--- src/rtl/redmule_qw_unpacker_pkg.sv ---
// Shared types and helpers for the RedMulE quantized-weight unpacker.
// Holds the FSM state encoding, weight byte width and slices-per-beat arithmetic.
package redmule_qw_unpacker_pkg;

   typedef enum logic [1:0] {
      QW_IDLE      = 2'd0,
      QW_FETCH     = 2'd1,
      QW_EMIT      = 2'd2,
      QW_META_WAIT = 2'd3
   } qw_state_e;

   typedef enum logic [1:0] {
      FP32    = 2'd0,
      FP16    = 2'd1,
      FP16ALT = 2'd2,
      FP8     = 2'd3
   } fp_format_e;

   localparam int unsigned QW_BITS = 8;

   function automatic int unsigned fp_width(input fp_format_e fmt);
      case (fmt)
         FP32:    return 32;
         FP16:    return 16;
         FP16ALT: return 16;
         FP8:     return 8;
         default: return 16;
      endcase
   endfunction

   // A packed beat yields twice as many vectors when each byte carries two nibbles.
   function automatic int unsigned qw_num_slices(input int unsigned dw, input int unsigned h,
                                                 input logic int4);
      return int4 ? dw / (4 * h) : dw / (QW_BITS * h);
   endfunction

endpackage

--- src/rtl/redmule_qw_slicer.sv ---
// Selects one H-lane weight vector out of a held packed beat (byte or nibble granularity).
// Purely combinational; nibbles are zero-extended to a full weight byte.
module redmule_qw_slicer
   import redmule_qw_unpacker_pkg::*;
#(
   parameter int unsigned DW = 288,
   parameter int unsigned H  = 4,
   parameter int unsigned SW = 5
) (
   input  logic [DW-1:0]         i_beat,
   input  logic [SW-1:0]         i_slice,
   input  logic                  i_int4,
   output logic [H*QW_BITS-1:0]  o_qw
);

   always_comb begin
      o_qw = '0;
      for (int l = 0; l < H; l++) begin
         if (i_int4)
            o_qw[l*QW_BITS +: QW_BITS] = {4'b0000, i_beat[(int'(i_slice)*H + l)*4 +: 4]};
         else
            o_qw[l*QW_BITS +: QW_BITS] = i_beat[(int'(i_slice)*H + l)*QW_BITS +: QW_BITS];
      end
   end

endmodule

--- src/rtl/redmule_qw_unpacker.sv ---
// Serializes packed weight beats into H-lane vectors tagged with per-group scale/zero metadata.
// Optional packed 4-bit weights are compiled in with REDMULE_QW_INT4_EN.
module redmule_qw_unpacker
   import redmule_qw_unpacker_pkg::*;
#(
   parameter int unsigned DW         = 288,
   parameter fp_format_e  FpFormat   = FP16,
   parameter int unsigned Height     = 4,
   parameter int unsigned MaxGroupW  = 16,
   localparam int unsigned BITW      = fp_width(FpFormat)
) (
   input  logic                        clk_i,
   input  logic                        rst_i,
   input  logic                        clear_i,
   input  logic [MaxGroupW-1:0]        group_size_i,
   input  logic                        meta_valid_i,
   output logic                        meta_ready_o,
   input  logic [Height*BITW-1:0]      meta_scales_i,
   input  logic [Height*QW_BITS-1:0]   meta_zeros_i,
   input  logic                        qw_valid_i,
   output logic                        qw_ready_o,
   input  logic [DW-1:0]               qw_data_i,
   input  logic                        int4_mode_i,
   output logic                        out_valid_o,
   input  logic                        out_ready_i,
   output logic [Height*BITW-1:0]      scales_o,
   output logic [Height*QW_BITS-1:0]   zeros_o,
   output logic [Height*QW_BITS-1:0]   qw_o,
   output logic                        group_last_o
);

   localparam int unsigned NS_MAX = qw_num_slices(DW, Height, 1'b1);
   localparam int unsigned SW     = (NS_MAX > 1) ? $clog2(NS_MAX) : 1;

   qw_state_e                  r_state;
   logic                       r_meta_rdy;
   logic                       r_qw_rdy;
   logic [Height*BITW-1:0]     r_scales;
   logic [Height*QW_BITS-1:0]  r_zeros;
   logic [MaxGroupW-1:0]       r_gsize;
   logic [MaxGroupW-1:0]       r_grp_cnt;
   logic [SW-1:0]              r_slice_cnt;
   logic [DW-1:0]              r_beat;
   logic                       r_out_vld;
   logic [Height*BITW-1:0]     r_scales_o;
   logic [Height*QW_BITS-1:0]  r_zeros_o;
   logic [Height*QW_BITS-1:0]  r_qw_o;
   logic                       r_glast_o;

   logic                       w_int4;
   logic                       w_meta_hs;
   logic                       w_qw_hs;
   logic                       w_load;
   logic                       w_slice_last;
   logic                       w_grp_last;
   logic [SW-1:0]              w_ns_m1;
   logic [Height*QW_BITS-1:0]  w_slice_qw;

`ifdef REDMULE_QW_INT4_EN
   logic                       r_int4;

   always_ff @(posedge clk_i) begin
      if (rst_i || clear_i)
         r_int4 <= 1'b0;
      else if (r_state == QW_IDLE && w_meta_hs)
         r_int4 <= int4_mode_i;
   end

   assign w_int4 = r_int4;
`else
   logic w_unused_int4;

   assign w_unused_int4 = int4_mode_i;
   assign w_int4        = 1'b0;
`endif

   assign w_meta_hs    = meta_valid_i & r_meta_rdy;
   assign w_qw_hs      = qw_valid_i & r_qw_rdy;
   assign w_load       = (r_state == QW_EMIT) & (~r_out_vld | out_ready_i);
   assign w_ns_m1      = SW'(qw_num_slices(DW, Height, w_int4) - 1);
   assign w_slice_last = (r_slice_cnt == w_ns_m1);
   assign w_grp_last   = (r_grp_cnt == r_gsize - MaxGroupW'(1));

   redmule_qw_slicer #(
      .DW (DW),
      .H  (Height),
      .SW (SW)
   ) u_slicer (
      .i_beat  (r_beat),
      .i_slice (r_slice_cnt),
      .i_int4  (w_int4),
      .o_qw    (w_slice_qw)
   );

   always_ff @(posedge clk_i) begin
      if (rst_i || clear_i) begin
         r_state     <= QW_IDLE;
         r_meta_rdy  <= 1'b0;
         r_qw_rdy    <= 1'b0;
         r_scales    <= '0;
         r_zeros     <= '0;
         r_gsize     <= '0;
         r_grp_cnt   <= '0;
         r_slice_cnt <= '0;
         r_beat      <= '0;
         r_out_vld   <= 1'b0;
         r_scales_o  <= '0;
         r_zeros_o   <= '0;
         r_qw_o      <= '0;
         r_glast_o   <= 1'b0;
      end else begin
         if (r_out_vld && out_ready_i)
            r_out_vld <= 1'b0;

         case (r_state)
            QW_IDLE: begin
               r_meta_rdy <= 1'b1;
               if (w_meta_hs) begin
                  r_scales   <= meta_scales_i;
                  r_zeros    <= meta_zeros_i;
                  r_gsize    <= (group_size_i == '0) ? MaxGroupW'(1) : group_size_i;
                  r_grp_cnt  <= '0;
                  r_meta_rdy <= 1'b0;
                  r_qw_rdy   <= 1'b1;
                  r_state    <= QW_FETCH;
               end
            end

            QW_FETCH: begin
               if (w_qw_hs) begin
                  r_beat      <= qw_data_i;
                  r_slice_cnt <= '0;
                  r_qw_rdy    <= 1'b0;
                  r_state     <= QW_EMIT;
               end
            end

            QW_EMIT: begin
               if (w_load) begin
                  // Metadata is snapshotted with the vector so later reloads cannot disturb it.
                  r_out_vld   <= 1'b1;
                  r_qw_o      <= w_slice_qw;
                  r_scales_o  <= r_scales;
                  r_zeros_o   <= r_zeros;
                  r_glast_o   <= w_grp_last;
                  r_slice_cnt <= r_slice_cnt + SW'(1);
                  r_grp_cnt   <= w_grp_last ? '0 : r_grp_cnt + MaxGroupW'(1);
                  if (w_slice_last && w_grp_last) begin
                     r_meta_rdy <= 1'b1;
                     r_state    <= QW_IDLE;
                  end else if (w_slice_last) begin
                     r_qw_rdy   <= 1'b1;
                     r_state    <= QW_FETCH;
                  end else if (w_grp_last) begin
                     r_meta_rdy <= 1'b1;
                     r_state    <= QW_META_WAIT;
                  end
               end
            end

            QW_META_WAIT: begin
               if (w_meta_hs) begin
                  r_scales   <= meta_scales_i;
                  r_zeros    <= meta_zeros_i;
                  r_meta_rdy <= 1'b0;
                  r_state    <= QW_EMIT;
               end
            end

            default: r_state <= QW_IDLE;
         endcase
      end
   end

   assign meta_ready_o = r_meta_rdy;
   assign qw_ready_o   = r_qw_rdy;
   assign out_valid_o  = r_out_vld;
   assign scales_o     = r_scales_o;
   assign zeros_o      = r_zeros_o;
   assign qw_o         = r_qw_o;
   assign group_last_o = r_glast_o;

endmodule

--- config.mk ---
export PLATFORM = ihp-sg13g2
export DESIGN_NAME = redmule_qw_unpacker
export DESIGN_NICKNAME = d
export VERILOG_FILES = /design/src/rtl/redmule_qw_unpacker_pkg.sv /design/src/rtl/redmule_qw_slicer.sv /design/src/rtl/redmule_qw_unpacker.sv
export SDC_FILE = /design/constraint.sdc
export NUM_CORES = 1
export LEC_CHECK = 0
export BUFFER_PORTS_ARGS = -buffer_cell sg13g2_buf_1
export CORE_UTILIZATION = 56
export DETAILED_ROUTE_END_ITERATION = 10
export PLACE_DENSITY = 0.94
export SYNTH_ARGS = -nofsm -noshare
export SYNTH_HDL_FRONTEND = slang
export SYNTH_SLANG_ARGS = --single-unit
--- constraint.sdc ---
create_clock -name clk_i -period 2 [get_ports clk_i]
set_input_delay 0.2 -clock clk_i [delete_from_list [all_inputs] [get_ports clk_i]]
set_output_delay 0.2 -clock clk_i [all_outputs]
set_load 0.02 [all_outputs]
==> impl_metrics.yaml, run 1 <==
synth:
  synthesis.instances: 2731
  ys.warnings.count: 1
  seq_area_frac_synth: 0.573
  postSynth.topFlopCell: "sg13g2_dfrbpq_1"
  post_synth.cell_area_avg_sq_um: 17.4
  syn_area_sq_mm: 0.0474
  synth.most_common_cell: "sg13g2_nand2_1"
  post-synth-top-area-cell: "sg13g2_dfrbpq_1"
  yosys-top-cells-area: "sg13g2_dfrbpq_1, sg13g2_nand2_1, sg13g2_a21oi_1"
  post-synth-top-area-fraction: 0.573
  synth-seq-cells: 555
  ys_top_cells_by_count: "sg13g2_nand2_1, sg13g2_dfrbpq_1, sg13g2_a21oi_1"
  post_synth_num_cell_types: 37
sta:
  setup_tns_ps: 0
  final-hold-violation-count: 0
  worst_pin_slew_ps: 437
  finalCriticalPeriod_ps: 1800
  relSlewSlack: 0.826
  grt_setup_unrepaired: "false"
  final_setup_violating_endpoints: 0
  drv_fanout: 1
  final.period_utilization: 0.900
  clock.fmax_mhz: 556
  final-max-slew-violation-count: 0
  fin_skew_ps: 7.29
global_route:
  globalRouteTotalUtil: 0.162
  grt_first_pass_wirelength_mm: 197
  grt_max_degree: 17
  grt_antenna_before_repair: 2
  grt.overflow.total: 0
  grt_pass1_vias: 24600
worst_setup_path:
  r2r-start: "r_gsize[0]$_SDFFE_PP0P_"
  setup.worst_path.start_class: "flop"
  setup.worst_path.start: "r_gsize[0]$_SDFFE_PP0P_"
  critical_path.endpoint_type: "flop"
  critical_path_peak_fanout: 8
  crit_type: "reg2reg"
  critPathMaxStageDelay_ps: 250
  worstPathRequired_ps: 2190
  cp_cell_sequence: "or3_1 > nor4_2 > a221oi_1 > nand3b_1 > nor2b_1 > a21oi_2 > buf_2 > nand3b_1 > a21oi_2"
  critPathSlowestCell: "sg13g2_or3_1"
  worst_ep_arrival_time_ps: 1990
outcome:
  status: "finished, violations left"
  violated_checks: "max-fanout violations"
placed_design:
  numPlacedInstances: 3918
  place.detailed.hpwl_mm: 97.3
  gpl.final_weighted_congestion: 0.604
  buffer_ports.inserted: 537
floorplan:
  placementRows: 76
  coreArea_sq_mm: 0.0834
  top_level_pins: 539
  num_tap_cells: 0
  fp.dieH_um: 326
  die_width_um: 326
  initial_utilization: 0.569
  die-area_sq_mm: 0.106
min_path:
  min-delay-start: "qw_data_i[53]"
  hp-class: "in2reg"
routing:
  route.final.wire_length_mm: 135
  via_count: 25700
  route.antenna.remaining_nets: 0
  vias_per_cell: 6.29
  drt_pass1_iterations: 5
  detailedRoute.firstIterationViolations: 2285
  wire_per_inst_um: 33.2
  drc_errors: 0
finish:
  num-nets-final: 4479
  flow.area_growth_from_synthesis_pct: 29.9
  proportion_of_layout_cells_with_a_drive_suffix_above_1: 0.0407
  final_cells: 4082
clocking:
  post-cts-setup-buffer-count: 0
  worstSkewPairLatency_ps: 330
  cts_max_level: 4
  clk_pin_slew_ps: 20
  cts_tree: "built"
  root_buf_cell: "sg13g2_buf_16"
  cts.sink_count: 555
  cts_made_buffers: 87
  clockBufferDepth: 3
pwr:
  post-layout-total-power_mw: 26.5
  cell_area_power_density_mw_per_mm2: 431
  max-vdd-ir-drop_v: 0.0192
  power.static_leakage_nw: 1800
run:
  max_cap_viol_count: 0
[layer usage]
metal   vias up  track usage  wire length [um]
Metal3     1825        0.224             53300
Metal4       38       0.0345             16500
Metal5        -            0               198
Metal1    11800            -                 -
Metal2    12000        0.412             65300
[worst max-delay path: cells and delay by family, from the launching register on]
family	cells	cell delay, ps
buf+inv	1	180
compound gates	3	350
flops	1	220
simple gates	5	910
[metrics by stage]
stage | worst slack [ps] | hold WS (ps) | area, sq um | util
after detailed placement | 184 | 280 | 56100 | 0.672
after CTS | 133 | 0.149 | 61600 | 0.738
final | 200 | 46.9 | 61600 | 0.739
after global placement | 242 | 274 | 56100 | 0.672
after global routing | 52.1 | 5.37 | 61600 | 0.739
after floorplan | 425 | 273 | 51500 | -
[flip-flops by register name, summed over array words and instances (netlist names)]
register,count
r_beat,288
r_scales,64
scales_o,64
qw_o,32
r_zeros,32
zeros_o,32
r_grp_cnt,16
r_gsize,16
r_slice_cnt,5
r_state,2
group_last_o,1
meta_ready_o,1
out_valid_o,1
qw_ready_o,1
[final timing paths]
check,to,slack [ps],cells past startpoint
worst min-delay path,r_beat[53]$_SDFFE_PP0P_,50,3
worst max-delay path,r_grp_cnt[0]$_SDFFE_PP0P_,200,9
worst min register to register,scales_o[32]$_SDFFE_PP0P_,290,2
worst max register to register,r_grp_cnt[0]$_SDFFE_PP0P_,200,9
[layout by cell type (no fill, tap or decap), types with 11 or more instances in the layout]
master                synthesis  routed
sg13g2_a21oi_1              516     516
sg13g2_a221oi_1              38      38
sg13g2_buf_1                206     837
sg13g2_buf_16                 1      98
sg13g2_buf_2                 34      36
sg13g2_buf_8                  5      13
sg13g2_dfrbpq_1             555     555
sg13g2_dlygate4sd3_1          0      65
sg13g2_mux2_1                34      34
sg13g2_mux4_1                64      64
sg13g2_nand2_1             1020    1020
sg13g2_nand2b_1              12      12
sg13g2_nor2_1                43      43
sg13g2_nor2b_1               15      15
sg13g2_nor3_1                56      56
sg13g2_o21ai_1               16      16
sg13g2_tiehi                  1     555
sg13g2_xnor2_1               11      11
sg13g2_xor2_1                11      11
[what timing repair did]
action / CTS / global route
endpoints found under the setup margin: 0 / 1
hold buffers: 65 / 0
endpoints found under the hold margin: 65 / 0
resized for setup: 0 / 1
[cells by family (layout without fill, tap and decap cells)]
group / after synthesis / count (layout) / synth area share
simple gates: 1216 / 1216 / 0.196
xor+xnor: 22 / 22 / 0.00673
compound gates: 574 / 574 / 0.114
other cells: 1 / 556 / 0.000153
buf+inv: 265 / 1061 / 0.0454
mux: 98 / 98 / 0.0644
flops: 555 / 555 / 0.573
[report_power, final]
group          total (mW)  switching (mW)  internal [mW]
clock                10.7            3.57           7.11
combinational       0.765           0.491          0.273
sequential           15.1          0.0146           15.1
[area by class of cell]
cell class | instances | area, sq um
Sequential cell | 555 | 27200
Fill cell | 3209 | 21800
Multi-Input combinational cell | 1910 | 18100
Timing Repair Buffer | 953 | 7800
Clock buffer | 98 | 4450
Tie cell | 555 | 4030
Inverter | 10 | 54.4
Antenna cell | 1 | 5.44
Power figures use the tool's default switching activity.
==> run 2: changes to the inputs <==
==> constraint.sdc (replaced) <==
create_clock -name clk_i -period 2.05 [get_ports clk_i]
set_input_delay 0.205 -clock clk_i [delete_from_list [all_inputs] [get_ports clk_i]]
set_output_delay 0.205 -clock clk_i [all_outputs]
set_load 0.02 [all_outputs]
==> impl_metrics.yaml, run 2 (synthesis results as in run 1) <==
outcome:
  status: "finished, violations left"
  violated_checks: "max-fanout violations"
clocking:
  worstSkewPairLatency_ps: 340
  clk_pin_slew_ps: 20
  cts_made_buffers: 87
  cts_max_level: 4
  cts.sink_count: 555
  root_buf_cell: "sg13g2_buf_16"
  cts_tree: "built"
  clockBufferDepth: 3
finish:
  num-nets-final: 4533
  final_cell_mix: "sg13g2_nand2_1, sg13g2_buf_1, sg13g2_dfrbpq_1, sg13g2_tiehi, sg13g2_a21oi_1"
  register_area_sq_mm: 0.0272
  layout_commonest_cell: "sg13g2_nand2_1"
  number_of_flip_flops_in_the_largest_register: 288
  proportion_of_layout_cells_with_a_drive_suffix_above_1: 0.0394
  flow.area_growth_from_synthesis_pct: 31.6
  post-route-cell-area_sq_mm: 0.0624
  num-fill-cells: 3102
  final_cells: 4136
  regMostFlops: "r_beat"
  multi_input_comb_area_sq_mm: 0.0181
worst_setup_path:
  critical_path.endpoint_type: "flop"
  crit_type: "reg2reg"
  critPathMaxStageDelay_ps: 270
  critical_path_peak_fanout: 8
  worst_ep_arrival_time_ps: 2080
  setup.worst_path.start_class: "flop"
  worstPathRequired_ps: 2250
  cp_cell_sequence: "or3_1 > nor4_2 > a221oi_1 > nand3b_1 > nor2b_1 > a21oi_2 > buf_1 > buf_2 > nand3_1 > a21oi_1"
  critPathSlowestCell: "sg13g2_nor4_2"
sta:
  final_setup_violating_endpoints: 0
  drv_fanout: 1
  final.period_utilization: 0.919
  final-hold-violation-count: 0
  relSlewSlack: 0.816
  grt_setup_unrepaired: "false"
  fin_skew_ps: 15.8
  clock.fmax_mhz: 531
  finalCriticalPeriod_ps: 1880
  final-max-slew-violation-count: 0
  worst_pin_slew_ps: 460
  setup_tns_ps: 0
placed_design:
  buffer_ports.inserted: 537
  gpl.final_weighted_congestion: 0.602
  placement.cell_area_sq_mm: 0.0560
  numPlacedInstances: 3917
  place.detailed.hpwl_mm: 97.1
floorplan:
  placementRows: 76
  die_width_um: 326
  num_tap_cells: 0
  coreArea_sq_mm: 0.0834
  initial_utilization: 0.569
  top_level_pins: 539
  fp.dieH_um: 326
  die-area_sq_mm: 0.106
routing:
  detail_route.wirelength.metal2_mm: 68.0
  drt_pass1_iterations: 5
  detailedRoute.firstIterationViolations: 2691
  vias_per_cell: 6.44
  wire_per_inst_um: 35.3
  via_count: 26700
  metal4WireLength_mm: 22.7
  drc_errors: 0
  topRoutingLayerUsed: "Metal5"
  route.final.wire_length_mm: 146
  metal3_wirelength_mm: 55.1
  route.antenna.remaining_nets: 0
pwr:
  max-vdd-ir-drop_v: 0.0405
  cell_area_power_density_mw_per_mm2: 418
  power.static_leakage_nw: 1780
global_route:
  globalRouteTotalUtil: 0.175
  grt_first_pass_wirelength_mm: 210
  grt_max_degree: 17
  grt_pass1_vias: 25800
  grt_antenna_before_repair: 1
  grt.overflow.total: 0
run:
  max_cap_viol_count: 0
min_path:
  hp-class: "in2reg"
==> run 2: cell count changes in the layout (fill, tap and decap cells not counted) <==
cell / before / now
sg13g2_dlygate4sd3_1: 65 / 120
sg13g2_buf_4: 2 / 8
sg13g2_buf_2: 36 / 33
sg13g2_buf_1: 837 / 839
sg13g2_buf_8: 13 / 7
==> run 2: area by class of cell <==
| type | instances | share of cell area |
|---|---|---|
| Antenna cell | 1 | 0.0000872 |
| Inverter | 10 | 0.000872 |
| Clock buffer | 98 | 0.0712 |
| Timing Repair Buffer | 1007 | 0.138 |
| Sequential cell | 555 | 0.435 |
| Multi-Input combinational cell | 1910 | 0.290 |
| Tie cell | 555 | 0.0645 |
==> run 2: through the flow <==
stage	setup slack, ps	power (mW)	utilization	hold slack (ps)
floorplan	475	15.1	-	273
global placement	271	15.4	0.672	276
detailed placement	238	15.4	0.672	284
CTS	197	25.8	0.748	0.0739
global route	23.3	26.5	0.749	0.835
finish	166	26.1	0.749	50.2
==> run 2: path summary, 6_finish.rpt <==
check / from / endpoint / slack (ps) / cells after the start
min reg2reg: r_zeros[6]$_SDFFE_PP0P_ / zeros_o[6]$_SDFFE_PP0P_ / 290 / 2
min: meta_scales_i[63] / r_scales[63]$_SDFFE_PP0P_ / 50 / 3
max: r_gsize[0]$_SDFFE_PP0P_ / qw_ready_o$_SDFFE_PP0P_ / 170 / 10
max reg2reg: r_gsize[0]$_SDFFE_PP0P_ / qw_ready_o$_SDFFE_PP0P_ / 170 / 10
==> run 2: worst max-delay path, delay by kind of cell, from the launching register on <==
kind	cells	cell delay [ps]
buffers and inverters	2	340
AOI/OAI and AO/OA	3	310
DFF	1	220
and+or+nand+nor	5	890
==> run 2: per-layer routing <==
layer,global-route usage,vias to the layer above
Metal1,-,11900
Metal2,0.438,12400
Metal3,0.231,2279
Metal4,0.0587,74
Metal5,0,-
==> run 2: power breakdown <==
part	internal (mW)	switching, mW
clock	6.94	3.62
sequential	14.7	0.0138
combinational	0.320	0.513
==> run 2: repair_timing <==
item,CTS,global route
hold endpoints to repair,119,1
setup buffers,0,0
hold buffers,119,1
resized for setup,0,0
==> run 3: changes to the inputs <==
--- a/config.mk
+++ b/config.mk
@@ -8,6 +8,7 @@
 export BUFFER_PORTS_ARGS = -buffer_cell sg13g2_buf_1
 export CORE_UTILIZATION = 56
 export DETAILED_ROUTE_END_ITERATION = 10
+export HOLD_SLACK_MARGIN = 0.15
 export PLACE_DENSITY = 0.94
 export SYNTH_ARGS = -nofsm -noshare
 export SYNTH_HDL_FRONTEND = slang
==> constraint.sdc (replaced) <==
create_clock -name clk_i -period 2.05 [get_ports clk_i]
set_input_delay 0.205 -clock clk_i [delete_from_list [all_inputs] [get_ports clk_i]]
set_output_delay 0.205 -clock clk_i [all_outputs]
set_load 0.005 [all_outputs]
==> impl_metrics.yaml, run 3 (synthesis results as in run 1) <==
outcome:
  status: "finished, violations left"
  violated_checks: "max-fanout violations"
worst_setup_path:
  worst_ep_arrival_time_ps: 2120
  worstPathRequired_ps: 2250
  critPathSlowestCell: "sg13g2_nor4_2"
  setup.worst_path.start_class: "flop"
  crit_type: "reg2reg"
  critPathBufInv: 2
  critical_path_peak_fanout: 8
  critPathMaxStageDelay_ps: 240
  critical_path.endpoint_type: "flop"
  cp_cell_sequence: "or3_1 > nor4_2 > a221oi_1 > nand3b_1 > nor2b_1 > a21oi_2 > buf_1 > buf_2 > nand3b_1 > a21oi_2"
  critPathTopFamily: "simple AND/OR/NAND/NOR gates"
routing:
  route.final.wire_length_mm: 182
  via_count: 30700
  drc_errors: 0
  detailedRoute.firstIterationViolations: 3905
  route.antenna.remaining_nets: 0
  drt_pass1_iterations: 7
  wire_per_inst_um: 41.2
  vias_per_cell: 6.94
clocking:
  root_buf_cell: "sg13g2_buf_16"
  cts_made_buffers: 87
  worstSkewPairLatency_ps: 340
  clockBufferDepth: 3
  clk_pin_slew_ps: 30
  post-cts-setup-buffer-count: 0
  cts_repair_resize_count: 0
  cts_tree: "built"
  cts_max_level: 4
  cts.sink_count: 555
placed_design:
  gpl.final_weighted_congestion: 0.602
  buffer_ports.inserted: 537
  numPlacedInstances: 3917
  place.detailed.hpwl_mm: 97.1
finish:
  final_cell_mix: "sg13g2_nand2_1, sg13g2_buf_1, sg13g2_dfrbpq_1, sg13g2_tiehi, sg13g2_a21oi_1"
  regMostFlops: "r_beat"
  multi_input_comb_area_sq_mm: 0.0181
  final_cells: 4417
  layout_commonest_cell: "sg13g2_nand2_1"
  num-nets-final: 4815
  number_of_flip_flops_in_the_largest_register: 288
  antenna_cells_inserted: 0
  postLayoutCoreUtil: 0.804
  num-fill-cells: 2619
  register_area_sq_mm: 0.0272
  proportion_of_layout_cells_with_a_drive_suffix_above_1: 0.0369
  flow.area_growth_from_synthesis_pct: 41.3
global_route:
  globalRouteTotalUtil: 0.218
  grt_pass1_vias: 28800
  grt.overflow.total: 0
  grt_antenna_before_repair: 0
  grt_first_pass_wirelength_mm: 255
  grt_max_degree: 17
sta:
  clock.fmax_mhz: 522
  drv_fanout: 1
  final_setup_violating_endpoints: 0
  grt_setup_unrepaired: "false"
  fin_skew_ps: 11.0
  final-max-slew-violation-count: 0
  final-hold-violation-count: 0
  final.period_utilization: 0.934
  finalCriticalPeriod_ps: 1910
  relSlewSlack: 0.800
  worst_pin_slew_ps: 502
  setup_tns_ps: 0
run:
  max_cap_viol_count: 0
min_path:
  hp-class: "in2reg"
floorplan:
  coreArea_sq_mm: 0.0834
  fp.dieH_um: 326
  die_width_um: 326
  initial_utilization: 0.569
  placementRows: 76
  top_level_pins: 539
  die-area_sq_mm: 0.106
  num_tap_cells: 0
pwr:
  power.static_leakage_nw: 1630
  cell_area_power_density_mw_per_mm2: 398
  max-vdd-ir-drop_v: 0.0249
  post-layout-total-power_mw: 26.7
[run 3: metrics by stage]
step	cell area [sq um]	hold WS, ps	setup slack (ps)
CTS	67000	165	197
floorplan	51500	273	475
detailed placement	56000	284	238
global route	67000	177	20.7
global placement	56000	276	271
finish	67000	234	136
[run 3: per-layer routing]
metal   track usage  vias up  wire (um)
Metal5     0.000257        -        922
Metal1            -    12500          -
Metal4        0.121      189      41600
Metal2        0.538    14400      78400
Metal3        0.255     3635      60800
[run 3: worst min-delay path: cells and delay by family]
kind / cells / cell delay [ps]
simple gates: 1 / 170
buf+inv: 1 / 50
compound gates: 1 / 100
[run 3: final cells by class]
class	count	area share
tie cells	555	0.0601
flip-flops and latches	555	0.406
repair buffers	1289	0.197
clock buffers	98	0.0663
inverters	10	0.000812
multi-input cells	1910	0.270
[run 3: power breakdown]
part	switching (mW)	internal, mW	total, mW
Clock	3.79	6.94	10.7
Sequential	0.0159	14.7	14.7
Combinational	0.657	0.607	1.26
Total	4.46	22.3	26.7
[run 3: what timing repair did]
item	CTS	global route
setup endpoints to repair	0	2
hold buffers	402	0
endpoints found under the hold margin	401	0
[run 3: worst paths after layout]
kind                                              start                   endpoint  slack [ps]  cells past startpoint
worst max register to register  r_gsize[4]$_SDFFE_PP0P_  r_grp_cnt[0]$_SDFFE_PP0P_         140                     10
worst min register to register  r_zeros[6]$_SDFFE_PP0P_    zeros_o[6]$_SDFFE_PP0P_         290                      2
worst min-delay path                        out_ready_i     out_valid_o$_SDFF_PP0_         230                      3
worst max-delay path            r_gsize[4]$_SDFFE_PP0P_  r_grp_cnt[0]$_SDFFE_PP0P_         140                     10
